## src/rtl/bsg_mem_1rw_sync_ctrl_pkg.sv

```systemverilog
// Shared types and constants for the 1rw sync RAM initiator.
// FSM states, response-buffer depth and address-width helper.
package bsg_mem_1rw_sync_ctrl_pkg;

   typedef enum logic {
      e_init  = 1'b0,
      e_ready = 1'b1
   } state_e;

   localparam int resp_els_lp = 2;

   function automatic int safe_clog2(input int n);
      return (n <= 1) ? 1 : $clog2(n);
   endfunction

endpackage

```

## src/rtl/bsg_mem_1rw_sync_resp_buf.sv

```systemverilog
// Two-entry response FIFO with a bypass path from data_i.
// Captures the RAM's one-cycle read data when the consumer stalls.
module bsg_mem_1rw_sync_resp_buf
   import bsg_mem_1rw_sync_ctrl_pkg::*;
#(
   parameter int width_p = 32
)(
   input  logic               clk_i,
   input  logic               reset_i,
   input  logic               enq_v_i,
   input  logic [width_p-1:0] data_i,
   output logic               v_o,
   output logic [width_p-1:0] data_o,
   input  logic               yumi_i,
   output logic [1:0]         count_o
);

   logic [width_p-1:0] mem_r [resp_els_lp];
   logic               wr_ptr_r;
   logic               rd_ptr_r;
   logic [1:0]         count_r;
   logic               empty;
   logic               enq;
   logic               deq;

   assign empty   = (count_r == 2'd0);
   assign deq     = yumi_i & ~empty;
   assign enq     = enq_v_i & ~(empty & yumi_i);
   assign v_o     = ~empty | enq_v_i;
   assign data_o  = empty ? data_i : mem_r[rd_ptr_r];
   assign count_o = count_r;

   // Pointer and occupancy bookkeeping.
   always_ff @(posedge clk_i or posedge reset_i) begin
      if (reset_i) begin
         wr_ptr_r <= 1'b0;
         rd_ptr_r <= 1'b0;
         count_r  <= 2'd0;
      end else begin
         if (enq) wr_ptr_r <= ~wr_ptr_r;
         if (deq) rd_ptr_r <= ~rd_ptr_r;
         unique case ({enq, deq})
            2'b10:   count_r <= count_r + 2'd1;
            2'b01:   count_r <= count_r - 2'd1;
            default: count_r <= count_r;
         endcase
      end
   end

   // Entry storage; contents are don't-care until written.
   always_ff @(posedge clk_i) begin
      if (enq) mem_r[wr_ptr_r] <= data_i;
   end

   a_count: assert property (@(posedge clk_i) disable iff (reset_i)
      count_r <= 2'(resp_els_lp));

endmodule

```

## src/rtl/bsg_mem_1rw_sync_ctrl.sv

```systemverilog
// Initiator for a single-port synchronous RAM.
// Optional zero-fill after reset, then valid/ready requests and buffered reads.
module bsg_mem_1rw_sync_ctrl
   import bsg_mem_1rw_sync_ctrl_pkg::*;
#(
   parameter int width_p       = 32,
   parameter int els_p         = 64,
   parameter int init_p        = 1,
   parameter int addr_width_lp = safe_clog2(els_p)
)(
   input  logic                     clk_i,
   input  logic                     reset_i,
   input  logic                     v_i,
   input  logic                     w_i,
   input  logic [addr_width_lp-1:0] addr_i,
   input  logic [width_p-1:0]       data_i,
   output logic                     ready_o,
   output logic                     v_o,
   output logic [width_p-1:0]       data_o,
   input  logic                     yumi_i,
   output logic                     init_done_o,
   output logic                     mem_v_o,
   output logic                     mem_w_o,
   output logic [addr_width_lp-1:0] mem_addr_o,
   output logic [width_p-1:0]       mem_data_o,
   input  logic [width_p-1:0]       mem_data_i
);

   localparam logic [addr_width_lp-1:0] last_addr_lp =
      addr_width_lp'(els_p - 1);

   state_e                   state_r;
   state_e                   state_n;
   logic [addr_width_lp-1:0] init_cnt_r;
   logic                     rd_inflight_r;
   logic [1:0]               count;
   logic [2:0]               credits;
   logic                     ready;
   logic                     accept;

   // Outstanding reads = one in the RAM pipe plus whatever is buffered.
   assign credits = {1'b0, count} + {2'b00, rd_inflight_r};
   assign ready   = (state_r == e_ready) & ~reset_i
                  & (credits < 3'(resp_els_lp));
   assign accept  = v_i & ready;

   // State register; skips zero-fill when init is disabled.
   always_ff @(posedge clk_i or posedge reset_i) begin
      if (reset_i) state_r <= (init_p != 0) ? e_init : e_ready;
      else         state_r <= state_n;
   end

   // Leave INIT once the last word has been written.
   always_comb begin
      state_n = state_r;
      unique case (state_r)
         e_init:  if (init_cnt_r == last_addr_lp) state_n = e_ready;
         e_ready: state_n = e_ready;
      endcase
   end

   // RAM port mux and handshake outputs.
   always_comb begin
      ready_o     = ready;
      init_done_o = 1'b0;
      mem_v_o     = 1'b0;
      mem_w_o     = 1'b0;
      mem_addr_o  = '0;
      mem_data_o  = '0;
      unique case (state_r)
         e_init: begin
            mem_v_o    = ~reset_i;
            mem_w_o    = 1'b1;
            mem_addr_o = init_cnt_r;
         end
         e_ready: begin
            init_done_o = ~reset_i;
            if (accept) begin
               mem_v_o    = 1'b1;
               mem_w_o    = w_i;
               mem_addr_o = addr_i;
               mem_data_o = data_i;
            end
         end
      endcase
   end

   // Zero-fill address walks the array once.
   always_ff @(posedge clk_i or posedge reset_i) begin
      if (reset_i)                 init_cnt_r <= '0;
      else if (state_r == e_init)  init_cnt_r <= init_cnt_r + 1'b1;
   end

   // Read data shows up on mem_data_i one cycle after an accepted read.
   always_ff @(posedge clk_i or posedge reset_i) begin
      if (reset_i) rd_inflight_r <= 1'b0;
      else         rd_inflight_r <= accept & ~w_i;
   end

   bsg_mem_1rw_sync_resp_buf #(
      .width_p (width_p)
   ) resp_buf (
      .clk_i   (clk_i),
      .reset_i (reset_i),
      .enq_v_i (rd_inflight_r),
      .data_i  (mem_data_i),
      .v_o     (v_o),
      .data_o  (data_o),
      .yumi_i  (yumi_i),
      .count_o (count)
   );

   a_yumi: assert property (@(posedge clk_i) disable iff (reset_i)
      !(yumi_i && !v_o));

endmodule

```

## config.mk

```make
export PLATFORM = asap7
export DESIGN_NAME = bsg_mem_1rw_sync_ctrl
export DESIGN_NICKNAME = d
export VERILOG_FILES = /design/src/rtl/bsg_mem_1rw_sync_ctrl_pkg.sv /design/src/rtl/bsg_mem_1rw_sync_resp_buf.sv /design/src/rtl/bsg_mem_1rw_sync_ctrl.sv
export SDC_FILE = /design/constraint.sdc
export NUM_CORES = 1
export LEC_CHECK = 0
export ABC_AREA = 1
export BUFFER_PORTS_ARGS = -buffer_cell BUFx2_ASAP7_75t_R
export CAP_MARGIN = 20
export CORE_AREA = 1 1 14.2 14.4
export CORNER = BC
export CTS_CLUSTER_DIAMETER = 5
export DETAILED_ROUTE_END_ITERATION = 10
export DIE_AREA = 0 0 15.2 15.4
export PLACE_DENSITY = 0.73
export SLEW_MARGIN = 15
export SYNTH_ARGS = -nofsm -noshare
export SYNTH_HDL_FRONTEND = slang
export SYNTH_SLANG_ARGS = --single-unit
```

## constraint.sdc

```tcl
# times in ps, capacitances in fF
create_clock -name clk_i -period 360 [get_ports clk_i]
set_input_delay 18 -clock clk_i [delete_from_list [all_inputs] [get_ports clk_i]]
set_output_delay 18 -clock clk_i [all_outputs]
set_load 5 [all_outputs]
```

==> results.cfg, run 1 <==
[status]
outcome = finished clean

[timing]
hold_viol_final = 0
rsz0062_at_grt = false
max_freq_mhz = 3320
skew_ps = 2.50
period_minus_slack_ps = 301
final_max_slew_viol_count = 0
hold_slack_ps = 6.89
tightest_slew_ps = 252
setup_tns_ps = 0
setup_viol = 0
post-route-period-util_pct = 83.6
slew_headroom_pct = 21.2

[setup_path]
cp-end-kind = output pin
crit_type = register to output pin
cp-start-kind = register
cp.arrival_ps = 283
required_ps = 342
path_max_fanout = 34

[clock_network]
cts_buffers = 9
clkLatencyLatePin_ps = 47
cts_tree = built
cts_max_path_buffers = 2
post-cts-setup-buffer-count = 0
root_buffer = BUFx4
cts_sinks = 76
clk_pin_slew_ps = 18
cts_max_level = 3

[die]
pin_count = 150
row_count = 49
initial_core_util_pct = 39.4
die_w_um = 15.2
core_area_um2 = 174
dieArea_um2 = 234
die_h_um = 15.4

[grt]
grt_pass1_vias = 4581
grt_pass1_wl_mm = 2.09
grtUsageTotal_pct = 6.75
grt_max_degree = 65
overflow = 0

[placed_design]
gp_congestion = 0.556
dp_cells = 765
hpwl_um = 888
port_buffers = 149

[yosys]
netlist_instances = 538
ys_seq_elements = 76
ys_warn_count = 1
synth.distinct_cells = 28
syn_area_per_cell_um2 = 0.127
ys_seq_area_share_pct = 33.9
synth_area_um2 = 68.4

[finish]
diodes = 0
area_delta_synth_final_pct = 25.3
drive_gt1_share_pct = 44.8
final_net_count = 823
layoutNonFillerInstCount = 851
nFillCells = 896

[flow_run]
drv_cap = 0

[hold_path]
hp-class = input pin to register

[pwr]
ir_worst_vdd_mv = 3.85
p_leak_nw = 53.9
p_per_area_nw_per_um2 = 13800

[route]
ant_nets = 0
firstDrtPassIters = 3
vias = 4816
drtIter0Drc = 87
drc = 0
viasPerCell = 5.66
wire_per_inst_um = 1.47
routed_wl_mm = 1.26
[flip-flops by register name, summed over array words and instances, names as in the netlist]
| register | flops |
|---|---|
| state_r | 1 |
| resp_buf.rd_ptr_r | 1 |
| resp_buf.count_o | 2 |
| init_cnt_r | 6 |
| resp_buf.wr_ptr_r | 1 |
| rd_inflight_r | 1 |
| resp_buf.mem_r | 64 |
[per-layer routing]
layer  wire, µm  track usage, %  part of all wire (%)  up-vias
M1            -               -                     -     2089
M2          491            14.8                    39     2415
M3          533            11.6                    42      248
M4          179            4.58                    14       64
M5           51            2.63                   4.1        0
M6            0               0                     0        0
M7            0               0                     0        -
[final timing paths]
kind,from,endpoint,slack (ps),cells past startpoint
max in group asynchronous,reset_i,resp_buf.count_o[1],327,4
max,state_r,mem_v_o,59,6
min reg2reg,init_cnt_r[1],init_cnt_r[1],43,1
max reg2reg,rd_inflight_r,resp_buf.mem_r[1][27],101,5
min in group asynchronous,reset_i,state_r,13,4
min,yumi_i,resp_buf.count_o[1],7,4
[through the flow]
stage | total power [mW] | worst slack [ps] | area, µm² | util, %
final | 1.18 | 59.0 | 85.7 | 49.4
after detailed placement | 0.939 | 113 | 78.6 | 45.3
after global placement | 0.938 | 115 | 78.6 | 45.3
after floorplan | 0.807 | 192 | 68.9 | -
after global routing | 1.23 | 44.5 | 85.7 | 49.4
after CTS | 1.20 | 58.9 | 85.6 | 49.3
[final cells by class]
type | instances | area, µm² | share of cell area, %
Clock buffer | 14 | 1.85 | 2.16
Clock inverter | 2 | 0.146 | 0.170
Inverter | 115 | 5.09 | 5.93
Multi-Input combinational cell | 308 | 35.3 | 41.2
Sequential cell | 76 | 23.2 | 27.1
Tap cell | 98 | 2.86 | 3.33
Tie cell | 12 | 0.525 | 0.612
Timing Repair Buffer | 226 | 16.8 | 19.5
[power breakdown]
| part | total [mW] | switching (mW) | internal (mW) |
|---|---|---|---|
| combinational | 0.616 | 0.372 | 0.244 |
| clock | 0.246 | 0.114 | 0.132 |
| sequential | 0.319 | 0.00868 | 0.310 |
| total | 1.18 | 0.495 | 0.686 |
[placed cells by master, fill, tap and decap left out, types with 2 or more instances in the layout]
| cell type | n |
|---|---|
| AND3x1 | 33 |
| XOR2x2 | 3 |
| DFFHQNx1 | 64 |
| BUFx4 | 9 |
| XNOR2x2 | 2 |
| INVx1 | 113 |
| AO21x1 | 2 |
| TIEHIx1 | 12 |
| AOI22x1 | 32 |
| NOR2x1 | 8 |
| DFFASRHQNx1 | 12 |
| OA21x2 | 33 |
| BUFx3 | 4 |
| NOR2x2 | 2 |
| OAI21x1 | 75 |
| INVx3 | 2 |
| BUFx6f | 3 |
| NAND2x2 | 51 |
| AOI21x1 | 6 |
| BUFx2 | 221 |
| NAND2x1 | 56 |
[worst max-delay path, cell delays in order (launching register included)]
cell         delay, ps
DFFASRHQNx1         74
INVx4               21
NAND2x2             17
NOR2x2              39
NAND2x2             42
OAI21x1             13
BUFx2               22
[what timing repair did]
action | 4_1_cts | 5_1_grt
setup endpoints to repair | 0 | 0
hold buffers | 68 | 2
endpoints found under the hold margin | 78 | 2
gates resized for setup | 0 | 0
[logic make-up (layout without fill, tap and decap cells)]
kind of cell,after synthesis,in the layout,synth area share (%)
simple gates,154,154,24.4
buf+inv,153,357,14.4
compound gates,149,149,26.0
flops,76,76,33.9
xor+xnor,5,5,1.17
other cells,1,12,0.0639
[cell usage after synthesis, drive strengths merged]
| cell | n | area, µm² |
|---|---|---|
| AOI21 | 6 | 0.700 |
| INV | 115 | 5.09 |
| OR3 | 1 | 0.0875 |
| DFFHQN | 64 | 18.7 |
| DFFASRHQN | 12 | 4.55 |
| NAND3 | 1 | 0.160 |
| OA22 | 1 | 0.146 |
| OA21 | 33 | 3.37 |
| TIEHI | 1 | 0.0437 |
| NAND2 | 107 | 12.3 |
| AO21 | 2 | 0.175 |
| NOR2 | 10 | 0.991 |
| BUF | 38 | 4.77 |
| AOI22 | 32 | 4.67 |
| XOR2 | 3 | 0.481 |
| XNOR2 | 2 | 0.321 |
| OR2 | 1 | 0.0875 |
| AND3 | 33 | 2.89 |
| OAI21 | 75 | 8.75 |
| NOR3 | 1 | 0.160 |
(Power assumes the default switching activity.)
==> run 2: changes to the inputs <==
Settings changed: PLACE_DENSITY 0.73 to 0.76.
Clock period 360 ps to 250 ps, I/O delays scaled along.
==> run 2 against run 1 <==
Effect of this change:
- sequential share of layout area shrank 0.59 points
- first-iteration DRC count grew 8.0%
- final cell count grew 1.1%
- flip-flop and latch count is the same
- clock power grew 58%
- via count grew 4.1%
- global-route usage grew 0.32 points
- combinational power grew 48%
==> results.cfg, run 2 (synthesis results as in run 1) <==
[hold_path]
whs_path_depth = 5
hp-class = input pin to register
holdPathEnd = resp_buf.mem_r[1][18]
hp-start = mem_data_i[18]

[clock_network]
cts_buffers = 9
clk_pin_slew_ps = 19
cts_max_level = 3
root_buffer = BUFx4
cts_sinks = 76
cts_tree = built
clkLatencyLatePin_ps = 48
cts_max_path_buffers = 2

[finish]
regMostFlops = resp_buf.mem_r
diodes = 0
utilization_pct = 50.5
area_delta_synth_final_pct = 28.1
layoutNonFillerInstCount = 860
drive_gt1_share_pct = 45.4
largest_register_ffs = 64
mostFrequentLayoutCells = BUFx2 (220), INVx1 (113), OAI21x1 (75), DFFHQNx1 (64), NAND2x1 (56)
final_common_cell = BUFx2
final_net_count = 832
fin_area_um2 = 87.7

[setup_path]
r2r_slack_ps = 23
cp.arrival_ps = 227
crit_slowest_cell = DFFASRHQNx1
timing.rr.start = resp_buf.count_o[0]
cp-end-kind = output pin
path_cells = INVx4 > NAND2x2 > NOR2x2 > BUFx6f > AND3x1 > BUFx2
cp-start-kind = register
reg2regPathDepth = 6
crit_type = register to output pin
required_ps = 238
rr_endpoint = resp_buf.mem_r[0][26]
crit_start = state_r
cp_slowest_stage_delay_ps = 53
path_max_fanout = 18

[die]
die_h_um = 15.4
pin_count = 150
core_area_um2 = 174
dieArea_um2 = 234
die_w_um = 15.2
initial_core_util_pct = 39.4
row_count = 49

[timing]
setup_tns_ps = 0
tightest_slew_ps = 141
skew_ps = 3.25
rsz0062_at_grt = true
max_freq_mhz = 4180
slew_headroom_pct = 56.0
post-route-period-util_pct = 95.8
final_max_slew_viol_count = 0
hold_viol_final = 0
period_minus_slack_ps = 239
setup_viol = 0

[pwr]
p_per_area_nw_per_um2 = 20000
p_leak_nw = 56.9
ir_worst_vdd_mv = 4.79

[grt]
grtUsageTotal_pct = 7.07
grt_max_degree = 65
grt_pass1_vias = 4966
grt_pass1_wl_mm = 2.20
overflow = 0

[route]
routed-wl-m3_um = 546
m4_length_um = 212
routed_wl_mm = 1.29
viasPerCell = 5.83
firstDrtPassIters = 4
drc = 0
drtIter0Drc = 94
ant_nets = 0
vias = 5014
wire_per_inst_um = 1.50
drt-m2-wl_um = 485

[flow_run]
drv_cap = 0

[placed_design]
port_buffers = 149
dp_cells = 769
hpwl_um = 949
gp_congestion = 0.592
post_dp_cell_area_um2 = 79.7

[status]
outcome = finished clean
==> run 2: cell types whose count changed in the layout (fill, tap and decap cells not counted), sizes merged <==
cell     before  now
BUF         240  246
CKINVDC       0    1
INV         117  119
==> run 2: layout make-up <==
| type | instances | area [µm²] |
|---|---|---|
| timing repair buffer | 235 | 18.2 |
| tap | 98 | 2.86 |
| inverter | 115 | 5.09 |
| fill | 905 | 85.9 |
| clock buffer | 11 | 1.79 |
| tie | 12 | 0.525 |
| multi-input combinational | 308 | 35.3 |
| clock inverter | 5 | 0.642 |
| sequential | 76 | 23.2 |
==> run 2: where the power goes <==
part / internal, mW / switching [mW]
clock network: 0.205 / 0.184
registers: 0.446 / 0.00777
logic: 0.364 / 0.546
==> run 2: how the worst max path moves through the flow <==
stage,end
2_1_floorplan,mem_data_o[10]
3_3_place_gp,mem_v_o
3_5_place_dp,mem_v_o
4_1_cts,mem_v_o
5_1_grt,mem_v_o
6_report,mem_data_o[4]
==> run 2: through the flow <==
step,worst slack [ps],hold WS (ps),power (mW)
after floorplan,87.9,8.25,1.16
after global placement,57.4,22.2,1.36
after detailed placement,56.2,22.3,1.36
after CTS,0.0324,2.05,1.77
after global routing,-1.04,1.54,1.81
final,10.5,4.41,1.75
==> run 2: critical path, delay by kind of cell (launching register included) <==
kind	cells	cell delay [ps]
buffers and inverters	3	62
flip-flops	1	53
AND/OR/NAND/NOR	3	56
==> run 2: what timing repair did <==
| item | in CTS | in global routing |
|---|---|---|
| setup buffers | 1 | 3 |
| endpoints found under the setup margin | 1 | 57 |
| resized for setup | 0 | 0 |
| hold endpoints to repair | 79 | 0 |
| hold buffers | 71 | 0 |
==> run 2: routing by layer <==
| layer | vias to the layer above | part of all wire, % | global-route usage (%) |
|---|---|---|---|
| M3 | 276 | 42 | 12.7 |
| M1 | 2107 | - | - |
| M4 | 52 | 16 | 5.55 |
| M7 | - | 0 | 0 |
| M2 | 2579 | 38 | 14.3 |
| M5 | 0 | 3.7 | 2.59 |
| M6 | 0 | 0 | 0 |
==> run 3: changes to the inputs <==
Settings changed: ABC_AREA 1 to unset, CORE_AREA 1 1 14.2 14.4 to 1 1 13.6 13.8, DIE_AREA 0 0 15.2 15.4 to 0 0 14.6 14.8, PLACE_DENSITY 0.76 to 0.77.
==> run 3 against run 2 <==
Effect of this change:
- worst setup slack worse by 6.1 ps
- clock skew fell by 0.53 ps
- design area is 7.6% lower
- combinational power down 78%
- die area fell by 7.7%
- final cell count shrank 9.9%
- total power fell by 39%
- critical path type unchanged
- largest power group is now registers
==> results.cfg, run 3 <==
[route]
viasPerCell = 6.43
ant_nets = 0
drc = 0
drtIter0Drc = 119
drt-m2-wl_um = 476
wire_per_inst_um = 1.81
routed-wl-m3_um = 697
firstDrtPassIters = 2
vias = 4980
routed_wl_mm = 1.40
m4_length_um = 115

[finish]
diodes = 0
nFillCells = 808
mostFrequentLayoutCells = BUFx2 (218), OAI21x1 (66), OA21x2 (65), DFFHQNx1 (64), INVx1 (42)
final_net_count = 751
final_common_cell = BUFx2
regArea_um2 = 23.2
regMostFlops = resp_buf.mem_r
largest_register_ffs = 64
area_delta_synth_final_pct = 29.6
drive_gt1_share_pct = 58.3
multiInputGateArea_um2 = 32.8
layoutNonFillerInstCount = 775

[die]
core_area_um2 = 159
die_h_um = 14.8
die_w_um = 14.6
initial_core_util_pct = 39.3
row_count = 47
pin_count = 150
dieArea_um2 = 216

[setup_path]
reg2regPathDepth = 4
path_max_fanout = 43
rr_endpoint = resp_buf.mem_r[1][18]
r2r_slack_ps = 62
cp.arrival_ps = 233
timing.rr.start = rd_inflight_r
cp-start-kind = register
required_ps = 238
cp-end-kind = output pin
crit_type = register to output pin

[flow_run]
drv_cap = 0

[yosys]
synth.distinct_cells = 26
synth_top_area_cell = DFFHQNx1
yosys.area_share.simple_pct = 14.9
synthXorXnorAreaFrac_pct = 2.08
synth_top_flop_cell = DFFHQNx1
yosys-top-cells-area = DFFHQNx1 (30%), OAI21x1 (12%), OA21x2 (11%)
ys_seq_elements = 76
synth_most_common_cell = OAI21x1
syn_area_per_cell_um2 = 0.135
ys_warn_count = 1
synth_compound_gate_area_share_pct = 35.6
synth_area_um2 = 62.5
ys_seq_area_share_pct = 37.1
async_flop_share_pct = 15.8
synth_comb_area_leader = compound AO/OA/AOI/OAI gates
synth_commonest_cells = OAI21x1 (66), OA21x2 (65), DFFHQNx1 (64)
netlist_instances = 462
synth_top_area_share_pct = 29.9
synthAdderAreaFrac_pct = 0

[placed_design]
hpwl_mm = 1.00
gp_congestion = 0.551
port_buffers = 149
dp_cells = 686

[clock_network]
cts_max_path_buffers = 2
clkLatencyLatePin_ps = 47
root_buffer = BUFx4
cts_buffers = 9
cts_sinks = 76
clk_pin_slew_ps = 18
cts_tree = built
cts_max_level = 3

[timing]
setup_tns_ps = 0
tightest_slew_ps = 116
period_minus_slack_ps = 246
max_freq_mhz = 4070
hold_viol_final = 0
skew_ps = 2.72
setup_viol = 0
final_max_slew_viol_count = 0
rsz0062_at_grt = false
post-route-period-util_pct = 98.2
slew_headroom_pct = 63.9

[pwr]
clockPowerShare_pct = 38.1
power_mw = 1.06
p_sw_uw = 286
p_comb_share_pct = 18.8
ir_worst_vdd_mv = 4.81
p_leak_nw = 49.7
p_int_uw = 777
pwr-share-seq_pct = 43.1
swShare_pct = 26.9
p_per_area_nw_per_um2 = 13100

[hold_path]
whs_path_depth = 4
holdPathEnd = resp_buf.mem_r[0][14]
hp-class = input pin to register
hp-start = mem_data_i[14]

[grt]
grt_max_degree = 44
grt_pass1_vias = 5000
grtUsageTotal_pct = 8.04
overflow = 0
grt_pass1_wl_mm = 2.25

[status]
outcome = finished clean
-- run 3: changes by cell type in the layout (fill, tap and decap cells not counted), moves of 21 or more --
cell / previous run / this run
INVx1: 113 / 42
AND2x4: 0 / 30
AO21x1: 2 / 37
OA211x2: 0 / 33
NAND2x2: 51 / 0
OA21x2: 33 / 65
NAND2x1: 56 / 35
AND3x1: 33 / 2
AOI22x1: 32 / 0
-- run 3: layout make-up --
type	count	share of cell area, %
sequential	76	28.7
tap	94	3.38
inverter	43	2.34
multi-input combinational	301	40.6
tie	12	0.648
timing repair buffer	233	21.5
clock buffer	16	2.93
-- run 3: logic make-up after synthesis --
logic type | after synthesis
and+or+nand+nor | 86
xor gates and xnor gates | 8
buffers and inverters | 84
other | 1
AOI/OAI and AO/OA | 207
DFF | 76
-- run 3: power by group through the flow --
stage	clock network [mW]	logic [mW]	registers, mW
finish	0.405	0.200	0.458
global route	0.420	0.209	0.459
CTS	0.406	0.199	0.458
detailed placement	0	0.175	0.472
global placement	0	0.173	0.471
floorplan	0	0.126	0.470
-- run 3: worst max-delay path by stage --
| stage | start | end | slack [ps] |
|---|---|---|---|
| after floorplan | state_r | mem_data_o[10] | 90 |
| final | resp_buf.rd_ptr_r | data_o[15] | 4 |
| after detailed placement | rd_inflight_r | mem_data_o[4] | 57 |
| after CTS | rd_inflight_r | mem_data_o[4] | 4 |
| after global routing | resp_buf.rd_ptr_r | data_o[15] | 1 |
| after global placement | resp_buf.count_o[0] | mem_data_o[11] | 60 |
-- run 3: worst max-delay path: stages, from the launching register on --
cell         delay, ps
DFFASRHQNx1         44
BUFx4               35
NAND2x1             11
OA211x2             31
AO21x1              16
BUFx2               20
-- run 3: per-layer routing --
metal  global-route usage, %  share of wire, %  up-vias
M1                         -                 -     1979
M2                      15.9                34     2574
M3                      16.8                50      297
M4                      2.33               8.2      130
M5                      4.09               7.7        0
M6                         0                 0        0
M7                         0                 0        -
-- run 3: stage by stage --
step	util, %	instance area [µm²]	hold slack (ps)	setup slack (ps)
floorplan	-	63.0	14.4	89.6
CTS	50.6	80.5	3.24	4.25
finish	50.9	81.0	4.71	4.43
detailed placement	46.0	73.1	32.0	57.1
global route	50.9	81.0	2.20	1.36
global placement	46.0	73.1	31.8	60.2
-- run 3: what timing repair did --
action                                  CTS  global route
resized for setup                         0             1
endpoints found under the setup margin    0            31
endpoints found under the hold margin    78             0
setup buffers                             0             4
hold buffers                             69             0
